[src/rtl/ssd_scan_reader.sv]
// Read side of four digit memories: scans them onto a common-anode 4-digit
// seven-segment display with hex decode, decimal points, leading-zero blanking and blink.
module ssd_scan_reader #(
    parameter int SCAN_DIV    = 100000,
    parameter int BLINK_TICKS = 256
) (
    input  logic       clk,
    input  logic       rst,
    input  logic [3:0] digit3,
    input  logic [3:0] digit2,
    input  logic [3:0] digit1,
    input  logic [3:0] digit0,
    input  logic [3:0] dp_en,
    input  logic       lz_en,
    input  logic [3:0] blink_en,
    output logic [3:0] ssd_ctl,
    output logic [7:0] ssd_out
);

    localparam int CNT_W = (SCAN_DIV > 1) ? $clog2(SCAN_DIV) : 1;
    localparam int BLK_W = (BLINK_TICKS > 1) ? $clog2(BLINK_TICKS) : 1;
    localparam logic [CNT_W-1:0] CNT_LAST = CNT_W'(SCAN_DIV - 1);
    localparam logic [BLK_W-1:0] BLK_LAST = BLK_W'(BLINK_TICKS - 1);

    typedef enum logic [1:0] {S0, S1, S2, S3} scan_state_t;

    logic [CNT_W-1:0] r_cnt;
    logic             w_scan_tick;
    scan_state_t      r_state;
    scan_state_t      w_state_nxt;
    logic [BLK_W-1:0] r_blink_cnt;
    logic             r_phase;
    logic [1:0]       w_idx;
    logic [3:0]       w_digit;
    logic             w_dp_en;
    logic             w_blink_en;
    logic             w_lead_zero;
    logic             w_blank;
    logic [6:0]       w_seg;
    logic [3:0]       r_ssd_ctl;
    logic [7:0]       r_ssd_out;

    assign w_scan_tick = (r_cnt == CNT_LAST);

    // NOTE: sequential state uses non-blocking (<=) so every register samples pre-edge values.
    always_ff @(posedge clk or negedge rst) begin
        if (!rst) begin
            r_cnt <= '0;
        end else if (w_scan_tick) begin
            r_cnt <= '0;
        end else begin
            r_cnt <= r_cnt + CNT_W'(1);
        end
    end

    always_ff @(posedge clk or negedge rst) begin
        if (!rst) begin
            r_state <= S0;
        end else begin
            r_state <= w_state_nxt;
        end
    end

    // NOTE: every always_comb output is given a default first, so no path can infer a latch.
    always_comb begin
        w_state_nxt = r_state;
        w_idx       = 2'd0;
        w_digit     = digit0;
        w_dp_en     = dp_en[0];
        w_blink_en  = blink_en[0];
        w_lead_zero = 1'b0;
        case (r_state)
            S0: begin
                if (w_scan_tick) w_state_nxt = S1;
            end
            S1: begin
                if (w_scan_tick) w_state_nxt = S2;
                w_idx       = 2'd1;
                w_digit     = digit1;
                w_dp_en     = dp_en[1];
                w_blink_en  = blink_en[1];
                w_lead_zero = (digit3 == 4'd0) && (digit2 == 4'd0) && (digit1 == 4'd0);
            end
            S2: begin
                if (w_scan_tick) w_state_nxt = S3;
                w_idx       = 2'd2;
                w_digit     = digit2;
                w_dp_en     = dp_en[2];
                w_blink_en  = blink_en[2];
                w_lead_zero = (digit3 == 4'd0) && (digit2 == 4'd0);
            end
            S3: begin
                if (w_scan_tick) w_state_nxt = S0;
                w_idx       = 2'd3;
                w_digit     = digit3;
                w_dp_en     = dp_en[3];
                w_blink_en  = blink_en[3];
                w_lead_zero = (digit3 == 4'd0);
            end
            default: w_state_nxt = S0;
        endcase
    end

    // Blink phase advances on scan ticks only; phase 1 is the dark half-period.
    always_ff @(posedge clk or negedge rst) begin
        if (!rst) begin
            r_blink_cnt <= '0;
            r_phase     <= 1'b0;
        end else if (w_scan_tick) begin
            if (r_blink_cnt == BLK_LAST) begin
                r_blink_cnt <= '0;
                r_phase     <= ~r_phase;
            end else begin
                r_blink_cnt <= r_blink_cnt + BLK_W'(1);
            end
        end
    end

    assign w_blank = (w_blink_en && r_phase) || (lz_en && w_lead_zero);

    always_comb begin
        w_seg = 7'b1111111;
        case (w_digit)
            4'h0: w_seg = 7'b0000001;
            4'h1: w_seg = 7'b1001111;
            4'h2: w_seg = 7'b0010010;
            4'h3: w_seg = 7'b0000110;
            4'h4: w_seg = 7'b1001100;
            4'h5: w_seg = 7'b0100100;
            4'h6: w_seg = 7'b0100000;
            4'h7: w_seg = 7'b0001111;
            4'h8: w_seg = 7'b0000000;
            4'h9: w_seg = 7'b0000100;
            4'hA: w_seg = 7'b0001000;
            4'hB: w_seg = 7'b1100000;
            4'hC: w_seg = 7'b0110001;
            4'hD: w_seg = 7'b1000010;
            4'hE: w_seg = 7'b0110000;
            4'hF: w_seg = 7'b0111000;
            default: w_seg = 7'b1111111;
        endcase
    end

    // Registered pin drivers: a single anode low per lit slot, everything dark when blanked.
    always_ff @(posedge clk or negedge rst) begin
        if (!rst) begin
            r_ssd_ctl <= 4'b1111;
            r_ssd_out <= 8'hFF;
        end else if (w_blank) begin
            r_ssd_ctl <= 4'b1111;
            r_ssd_out <= 8'hFF;
        end else begin
            r_ssd_ctl <= ~(4'b0001 << w_idx);
            r_ssd_out <= {w_seg, ~w_dp_en};
        end
    end

    assign ssd_ctl = r_ssd_ctl;
    assign ssd_out = r_ssd_out;

endmodule
[config.mk]
export PLATFORM = ihp-sg13g2
export DESIGN_NAME = ssd_scan_reader
export DESIGN_NICKNAME = d
export VERILOG_FILES = /design/src/rtl/ssd_scan_reader.sv
export SDC_FILE = /design/constraint.sdc
export NUM_CORES = 1
export LEC_CHECK = 0
export CAP_MARGIN = 15
export CELL_PAD_IN_SITES_DETAIL_PLACEMENT = 1
export CELL_PAD_IN_SITES_GLOBAL_PLACEMENT = 1
export CORE_ASPECT_RATIO = 1.2
export CORE_MARGIN = 20
export CORE_UTILIZATION = 50
export CTS_CLUSTER_SIZE = 5
export DETAILED_ROUTE_END_ITERATION = 8
export DONT_BUFFER_PORTS = 1
export GPL_ROUTABILITY_DRIVEN = 0
export PLACE_DENSITY = 0.77
export SLEW_MARGIN = 30
export SYNTH_ARGS = -nofsm -noshare
export SYNTH_HDL_FRONTEND = slang
export SYNTH_SLANG_ARGS = --single-unit
[constraint.sdc]
create_clock -name clk -period 2.6 [get_ports clk]
set_input_delay 0.26 -clock clk [delete_from_list [all_inputs] [get_ports clk]]
set_output_delay 0.26 -clock clk [all_outputs]
set_load 0.1 [all_outputs]
==> impl_metrics.toml, run 1 <==
[floorplan]
nWellTaps = 0
die_w_um = 117.9
start_util_pct = 51.92
core.rowCount = 24
die_h_um = 133.5
dieArea_mm2 = 0.01573
core_mm2 = 0.007011
io_pins = 39

[clock_tree]
cts_resized = 0
clock_path_buffers = 2
cts_tree = "built"
clkTransAtPathRegs_ps = 40
ctsHoldBuffers = 0
clkLatencyLatePin_ps = 220
post-cts-setup-buffer-count = 0
cts.sinks = 40
cts_inserted_buffers = 9
cts_root_buf = "buf_4"
h-tree-depth = 3

[synth]
synthMuxAreaShare_pct = 7.278
yosysWarningCount = 1
synth_comb_area_leader = "simple AND/OR/NAND/NOR gates"
synth-simple-area-share_pct = 18.44
syn_area_per_cell_um2 = 19.36
synth_compound_area_share_pct = 4.586
synth-seq-cells = 40
netlist_instances = 188
synth_cell_types = 30
synth_xor_area_share_pct = 10.37
synth.cell_area_mm2 = 0.003640
yosysSeqAreaShare_pct = 53.84
syn_nets = 215

[setup_path]
worst-endpoint-required_ps = 2680
crit_path_end_kind = "register"
worstSetupPathType = "reg -> reg"
worstReg2RegStart = "r_state[1]$_DFFE_PN0P_"
crit_arrival_ps = 1670
crit_fanout = 8
crit_path_start = "r_state[1]$_DFFE_PN0P_"
ff2ff_path_depth = 6
cp-start-kind = "register"

[job]
drv_cap = 0

[timing]
skew_ps = 2.992
post-route-min-period_ps = 1596
max_freq_mhz = 626.5
setup_viol = 0
tightest_slew_ps = 425.9
rsz0062_at_grt = "no"
min_period_over_period_pct = 61.39
slew-limit-headroom_pct = 83.01
finalSetupTns_ps = 0
finalHoldViolations = 0
final_max_slew_viol_count = 0
drv_fanout = 0

[power]
ir_worst_vdd_mv = 2.135
p_leak_nw = 201.4
p_per_area_mw_per_mm2 = 303.2
total_power_mw = 1.141

[layout]
syn2layout_area_growth_pct = 3.340
nets = 229
fillers = 444
drive_above_1_share_pct = 8.500
antennaDiodeCount = 0

[outcome]
outcome = "finished clean"

[worst_hold_path]
hold_path_class = "in -> async"

[routing]
wl_metal2_um = 3699
vias = 1356
highest_layer = "Metal4"
viasPerCell = 6.780
wl_metal4_um = 48
dr_wl_metal3_um = 2310
drt.antenna.violating_nets = 0
wirelength_um = 6058
wire_per_inst_um = 30.29
drc = 0
drt_iter0_drc = 83
drt_pass1_iterations = 4

[global_routing]
antenna_found_initial = 0
grt_pass1_vias = 1457
grt_overflow = 0
grt_pass1_wl_um = 9504
track_usage_pct = 5.571
grt_max_degree = 41

[placement]
post-dp-hpwl_um = 4669
portBuffers = 0
## cell usage after synthesis, drive strengths merged
library cell  count  share of area, %
dfrbpq           40                54
inv              23               3.4
xnor2            19               7.6
nand2            16               3.6
nor2             13               2.7
nor3             11               2.7
nand3             7               1.7
xor2              7               2.8
a221oi            6               2.4
buf               6               2.0
mux4              6               6.3
nor4              5               2.1
nand4             4               1.2
o21ai             4               1.0
and2              3              0.75
nand2b            3              0.75
nor2b             3              0.75
a21o              2              0.70
a21oi             2              0.50
and3              2              0.70
and4              2              0.85
mux2              2               1.0
nand3b            1              0.35
or2               1              0.25
## registers in the layout, indices dropped and copies added (netlist names)
| signal | count |
|---|---|
| r_blink_cnt | 8 |
| r_cnt | 17 |
| r_phase | 1 |
| r_state | 2 |
| ssd_ctl | 4 |
| ssd_out | 8 |
## metal layers
metal	GRT usage, %	vias up
Metal1	-	702
Metal2	16.46	644
Metal3	7.125	10
Metal4	0	0
Metal5	0	-
## per-stage QoR
stage          setup slack, ps  area (µm²)  hold WS [ps]  instances  util [%]
6_report                  1004        3761         135.5        200     53.65
5_1_grt                  917.8        3761         123.6        200     53.65
3_5_place_dp              1051        3631         274.0        191     51.79
2_1_floorplan             1409        3640         259.0        188         -
4_1_cts                   1038        3761         140.4        200     53.65
3_3_place_gp              1134        3631         272.3        191     51.79
## critical path: stages (launching register included)
cell	delay [ps]
dfrbpq_1	270
buf_1	250
mux4_1	330
buf_1	160
xor2_1	150
mux2_1	160
a221oi_1	120
## cells by family (layout without fill, tap and decap cells)
group                     after synthesis  in the layout
DFF                                    40             40
xor gates and xnor gates               26             26
and+or+nand+nor                        71             71
buffers and inverters                  29             41
muxes                                   8              8
AOI/OAI and AO/OA                      14             14
## layout make-up
| class | count | area (µm²) | share of cell area (%) |
|---|---|---|---|
| Sequential cell | 40 | 1960 | 52.10 |
| Inverter | 23 | 125.2 | 3.329 |
| Multi-Input combinational cell | 119 | 1481 | 39.36 |
| Timing Repair Buffer | 9 | 65.32 | 1.737 |
| Clock buffer | 9 | 130.6 | 3.473 |
## final timing paths
| path | end | slack, ps |
|---|---|---|
| max in group asynchronous | ssd_out[7]$_DFF_PN1_ | 2430 |
| hold reg to reg | r_blink_cnt[1]$_DFFE_PN0P_ | 280 |
| setup reg to reg | ssd_out[7]$_DFF_PN1_ | 1000 |
| setup / recovery | ssd_out[7]$_DFF_PN1_ | 1000 |
| hold / removal | r_cnt[1]$_DFF_PN0_ | 140 |
| min in group clk | r_blink_cnt[1]$_DFFE_PN0P_ | 280 |
## layout by cell type (no fill, tap or decap), drive strengths merged
cell    count
a221oi      6
dfrbpq     40
nand4       4
inv        23
buf        18
mux4        6
nor2       13
nand3b      1
mux2        2
nand2      16
o21ai       4
and4        2
xnor2      19
nor3       11
a21oi       2
nor2b       3
nor4        5
a21o        2
xor2        7
nand3       7
or2         1
and3        2
and2        3
nand2b      3
## power breakdown
part | internal [mW] | switching (mW)
registers | 0.826 | 0.00137
logic | 0.0133 | 0.0477
clock network | 0.127 | 0.126
Note: power is estimated with default switching activity, not from simulation.
==> run 2: changes to the inputs <==
CORE_UTILIZATION = 45   (was 50)
PLACE_DENSITY = 0.73   (was 0.77)
clock period = 1.4 ns   (was 2.6 ns; I/O delays follow)
==> run 2 against run 1 <==
Net effect:
- cell count is 2.5% higher
- power is 86% higher
- global-route usage is 0.49 points lower
- clock power is 88% higher
- largest cell class unchanged
==> impl_metrics.toml, run 2 (synthesis results as in run 1) <==
[outcome]
outcome = "finished clean"

[clock_tree]
clkTransAtPathRegs_ps = 40
cts_tree = "built"
clock_path_buffers = 2
cts_root_buf = "buf_4"
cts_inserted_buffers = 9
clkLatencyLatePin_ps = 220
cts.sinks = 40
h-tree-depth = 3

[global_routing]
grt_max_degree = 41
antenna_found_initial = 0
grt_pass1_wl_um = 9453
grt_pass1_vias = 1414
grt_overflow = 0
track_usage_pct = 5.085

[setup_path]
worst-endpoint-required_ps = 1500
crit_path_start = "r_cnt[0]$_DFF_PN0_"
cp-start-kind = "register"
worstReg2RegEnd = "r_state[1]$_DFFE_PN0P_"
ff2ff_path_depth = 7
worstReg2RegStart = "r_cnt[0]$_DFF_PN0_"
crit_fanout = 6
rrSetupSlack_ps = 80
crit_arrival_ps = 1420
cp_slowest_cell = "dfrbpq_1"
setup.worst_path.end = "r_state[1]$_DFFE_PN0P_"
max_stage_delay_ps = 230
crit_chain = "and4_2 -> nand3b_1 -> nor4_2 -> buf_2 -> buf_1 -> nand2_2 -> xnor2_1"
crit_path_end_kind = "register"
worstSetupPathType = "reg -> reg"

[placement]
pre_cts_slack_ps = 9.613
post-dp-hpwl_um = 4605
portBuffers = 0
placed_area_mm2 = 0.003649

[timing]
post-route-min-period_ps = 1318
finalHoldViolations = 0
drv_fanout = 0
setup_viol = 0
tightest_slew_ps = 426.8
finalSetupTns_ps = 0
skew_ps = 3.907
final_max_slew_viol_count = 0
slew-limit-headroom_pct = 82.98
fin_ws_ps = 81.71
max_freq_mhz = 758.6
min_period_over_period_pct = 94.16

[routing]
wire_per_inst_um = 28.99
dr_wl_metal3_um = 2157
drt_iter0_drc = 132
drt.antenna.violating_nets = 0
wirelength_um = 5942
viasPerCell = 6.634
wl_metal4_um = 99
vias = 1360
drt_pass1_iterations = 4
drc = 0
highest_layer = "Metal4"
wl_metal2_um = 3684

[job]
drv_cap = 0

[layout]
antennaDiodeCount = 0
nets = 234
final_util_pct = 49.32
layout_commonest_cell = "dfrbpq_1"
largest_reg_flops = 17
drive_above_1_share_pct = 9.756
final_cell_mix = "40 x dfrbpq_1, 23 x inv_1, 19 x xnor2_1"
seq_area_mm2 = 0.001960
fillers = 510
design_area_mm2 = 0.003803
top_register = "r_cnt"
multi_input_area_mm2 = 0.001481
syn2layout_area_growth_pct = 4.486

[floorplan]
start_util_pct = 47.20
io_pins = 39
dieArea_mm2 = 0.01691
nWellTaps = 0
die_h_um = 138.5
core_mm2 = 0.007711
core.rowCount = 25
die_w_um = 122.1

[worst_hold_path]
hold_path_class = "in -> async"

[power]
p_leak_nw = 240.6
p_per_area_mw_per_mm2 = 558.5
ir_worst_vdd_mv = 3.733
## run 2: cell type report
type                    count  share of cell area (%)
inverters                  23                   3.292
multi-input cells         119                   38.93
repair buffers             14                   2.815
flip-flops and latches     40                   51.53
clock buffers               9                   3.435
## run 2: worst min-delay path by stage
stage               cells after the start                          to  slack (ps)  startpoint
floorplan                               0  r_blink_cnt[0]$_DFFE_PN0P_         240         rst
CTS                                     0  r_blink_cnt[3]$_DFFE_PN0P_          30         rst
detailed placement                      0  r_blink_cnt[3]$_DFFE_PN0P_         260         rst
finish                                  0  r_blink_cnt[3]$_DFFE_PN0P_          20         rst
global placement                        0          r_cnt[0]$_DFF_PN0_         260         rst
global route                            0  r_blink_cnt[3]$_DFFE_PN0P_          20         rst
## run 2: layer usage
layer / up-vias / global-route usage (%)
Metal4: 0 / 0
Metal2: 626 / 14.51
Metal3: 24 / 6.586
Metal1: 710 / -
Metal5: - / 0
## run 2: timing repair
| item | in CTS | in global routing |
|---|---|---|
| hold buffers | 0 | 0 |
| setup buffers | 0 | 3 |
| gates resized for setup | 0 | 0 |
| endpoints found under the setup margin | 0 | 8 |
| endpoints found under the hold margin | 0 | 0 |
## run 2: power by group
part           switching, mW  internal [mW]
registers            0.00257           1.53
clock network          0.239          0.235
logic                 0.0891         0.0247
total                  0.331           1.79
## run 2: through the flow
| step | hold slack (ps) | power (mW) | instances |
|---|---|---|---|
| final | 17.86 | 2.124 | 205 |
| after global routing | 15.31 | 2.186 | 205 |
| after CTS | 27.73 | 2.139 | 202 |
| after detailed placement | 263.1 | 1.667 | 193 |
| after global placement | 263.3 | 1.664 | 193 |
| after floorplan | 237.0 | 1.654 | 188 |
## run 2: critical path: cells and delay by family (launching register included)
family	cells	cell delay, ps
flops	1	230
simple gates	4	620
buf+inv	2	260
xor+xnor	1	100
==> run 3: changes to the inputs <==
ABC_AREA = 1   (was unset)
CORE_UTILIZATION = 43   (was 45)
PLACE_DENSITY = 0.72   (was 0.73)
==> run 3 against run 2 <==
Net effect:
- the flow now finishes with violations (negative setup slack)
- clock power is essentially flat
- count of clock-buffer cells in the layout is the same
- first-iteration DRC count shrank 42%
- utilization grew 0.16 points
- global-route usage grew 0.27 points
- cell count grew 25%
- die area grew 2.1%
- register-to-register slack lost 110 ps
- sequential power is essentially flat
- critical path depth grew 2
- critical endpoint is now r_cnt[16]$_DFF_PN0_
- largest cell class unchanged
- largest power group unchanged
- highest routed layer unchanged
==> impl_metrics.toml, run 3 <==
[layout]
final_util_pct = 49.48
syn2layout_area_growth_pct = 8.409
largest_reg_flops = 17
drive_above_1_share_pct = 10.94
final_cell_mix = "41 x inv_1, 38 x dfrbpq_1, 21 x nand2_1"
antennaDiodeCount = 0
top_register = "r_cnt"
design_area_mm2 = 0.003883
nets = 285
layout_commonest_cell = "inv_1"

[worst_hold_path]
hold_path_class = "in -> async"

[timing]
drv_fanout = 0
setup_viol = 2
final_max_slew_viol_count = 0
rsz0062_at_grt = "yes"
finalSetupTns_ps = -36.06
tightest_slew_ps = 421.8
max_freq_mhz = 701.2
skew_ps = 3.027
slew-limit-headroom_pct = 83.18
fin_ws_ps = -26.05
finalHoldViolations = 0
post-route-min-period_ps = 1426
min_period_over_period_pct = 101.9

[synth]
synth_cell_types = 24
ys_top_cells_by_count = "41 x inv_1, 40 x dfrbpq_1, 26 x nor2_1"
synth_top_area_share_pct = 54.72
synth-seq-cells = 40
syn_area_per_cell_um2 = 15.71
synth.cell_area_mm2 = 0.003582
yosysWarningCount = 1
netlist_instances = 228
synth_top_area_cell = "dfrbpq_1"
yosys-top-cells-area = "dfrbpq_1 55%, inv_1 6.2%, nor2_1 5.3%"
yosysSeqAreaShare_pct = 54.72
syn_nets = 255
synthFlopType = "dfrbpq_1"
yosysMostFrequentCell = "inv_1"

[floorplan]
io_pins = 39
nWellTaps = 0
core_mm2 = 0.007847
die_w_um = 123.3
start_util_pct = 45.64
die_h_um = 140.0
core.rowCount = 25
dieArea_mm2 = 0.01726

[routing]
drt_pass1_iterations = 4
drt.antenna.violating_nets = 0
wirelength_um = 6233
drc = 0
viasPerCell = 6.020
wire_per_inst_um = 24.35
vias = 1541
drt_iter0_drc = 77

[outcome]
outcome = "finished with violations"
violations = "negative setup slack"

[global_routing]
grt_pass1_wl_um = 10110
grt_max_degree = 41
grt_pass1_vias = 1687
track_usage_pct = 5.353
antenna_found_initial = 0
grt_overflow = 0

[clock_tree]
cts_root_buf = "buf_4"
cts_tree = "built"
clkTransAtPathRegs_ps = 40
h-tree-depth = 3
ctsHoldBuffers = 0
clock_path_buffers = 2
clkLatencyLatePin_ps = 220
cts.sinks = 40
cts_inserted_buffers = 9

[setup_path]
worstSetupPathType = "reg -> reg"
crit_arrival_ps = 1530
worstReg2RegStart = "r_cnt[1]$_DFF_PN0_"
cp-start-kind = "register"
worst-endpoint-required_ps = 1500
crit_path_end_kind = "register"
crit_path_start = "r_cnt[1]$_DFF_PN0_"
crit_fanout = 3

[power]
power.internal_mw = 1.789
combPwrFrac_pct = 5.0
p_per_area_mw_per_mm2 = 546.1
p_leak_nw = 234.8
switching_share_pct = 15.61
ir_worst_vdd_mv = 8.733
power_switching_mw = 0.3311
seqPwrFrac_pct = 72.6
pwr-share-clk_pct = 22.4
total_power_mw = 2.121

[placement]
portBuffers = 0
placed_area_mm2 = 0.003669
pre_cts_slack_ps = 19.32
post-dp-hpwl_um = 4859

[job]
drv_cap = 0
-- run 3: changes by cell type after synthesis, moves of 3 or more --
cell,previous run,this run
a21oi_1,2,10
a221oi_1,6,0
a22oi_1,0,9
inv_1,23,41
mux4_1,6,0
nand2_1,12,22
nor2_1,12,26
nor2b_1,3,11
nor3_1,11,18
nor3_2,0,3
xnor2_1,19,8
-- run 3: logic make-up after synthesis --
| group | Yosys count | share of synthesized area (%) |
|---|---|---|
| and+or+nand+nor | 105 | 26.04 |
| DFF | 40 | 54.72 |
| xor gates and xnor gates | 13 | 5.269 |
| AOI/OAI and AO/OA | 26 | 7.134 |
| buffers and inverters | 44 | 6.840 |
-- run 3: critical path, cell delays in order, from the launching register on --
cell and delay (ps):
dfrbpq_2 200, nand2_2 70, nor3_2 130, nand4_1 190, nor3_2 130, nand4_1 180
nor3_2 180, nand2_2 100, nand2b_2 40, nor2b_2 90
-- run 3: final timing paths --
| path | cells past startpoint | slack (ps) | endpoint |
|---|---|---|---|
| worst max-delay path | 9 | -30 | r_cnt[16]$_DFF_PN0_ |
| worst min-delay path | 0 | 20 | r_blink_cnt[2]$_DFFE_PN0P_ |
| worst max register to register | 9 | -30 | r_cnt[16]$_DFF_PN0_ |
| worst min register to register | 1 | 280 | r_cnt[1]$_DFF_PN0_ |
| max in group asynchronous | 0 | 1350 | r_cnt[1]$_DFF_PN0_ |
| min in group clk | 2 | 80 | ssd_out[0]$_DFF_PN1_ |
-- run 3: layout make-up --
cell class / instances / area (µm²)
clock buffer: 9 / 130.6
sequential: 40 / 1963
multi-input combinational: 144 / 1403
inverter: 41 / 223.2
fill: 561 / 3964
timing repair buffer: 22 / 163.3
-- run 3: timing repair --
action | CTS | global route
setup endpoints to repair | 0 | 15
setup buffers | 0 | 9
resized for setup | 0 | 11
-- run 3: stage by stage --
stage,hold WS (ps),instances
2_1_floorplan,237.0,228
3_5_place_dp,262.6,240
3_3_place_gp,255.0,240
4_1_cts,21.00,249
5_1_grt,19.73,256
6_report,17.89,256
-- run 3: layer usage --
layer   vias to the layer above  global-route usage [%]  routed length [µm]
Metal1                      827                       -                   -
Metal2                      703                   13.27                3278
Metal3                       11                   8.722                2895
Metal4                        0                       0                  60
Metal5                        -                       0                   0
-- run 3: power by group through the flow --
| stage | Combinational, mW | Clock, mW | Sequential (mW) |
|---|---|---|---|
| after detailed placement | 0.107 | 0 | 1.55 |
| after global placement | 0.107 | 0 | 1.55 |
| final | 0.106 | 0.476 | 1.54 |
| after CTS | 0.107 | 0.494 | 1.54 |
| after floorplan | 0.0977 | 0 | 1.55 |
| after global routing | 0.113 | 0.536 | 1.54 |
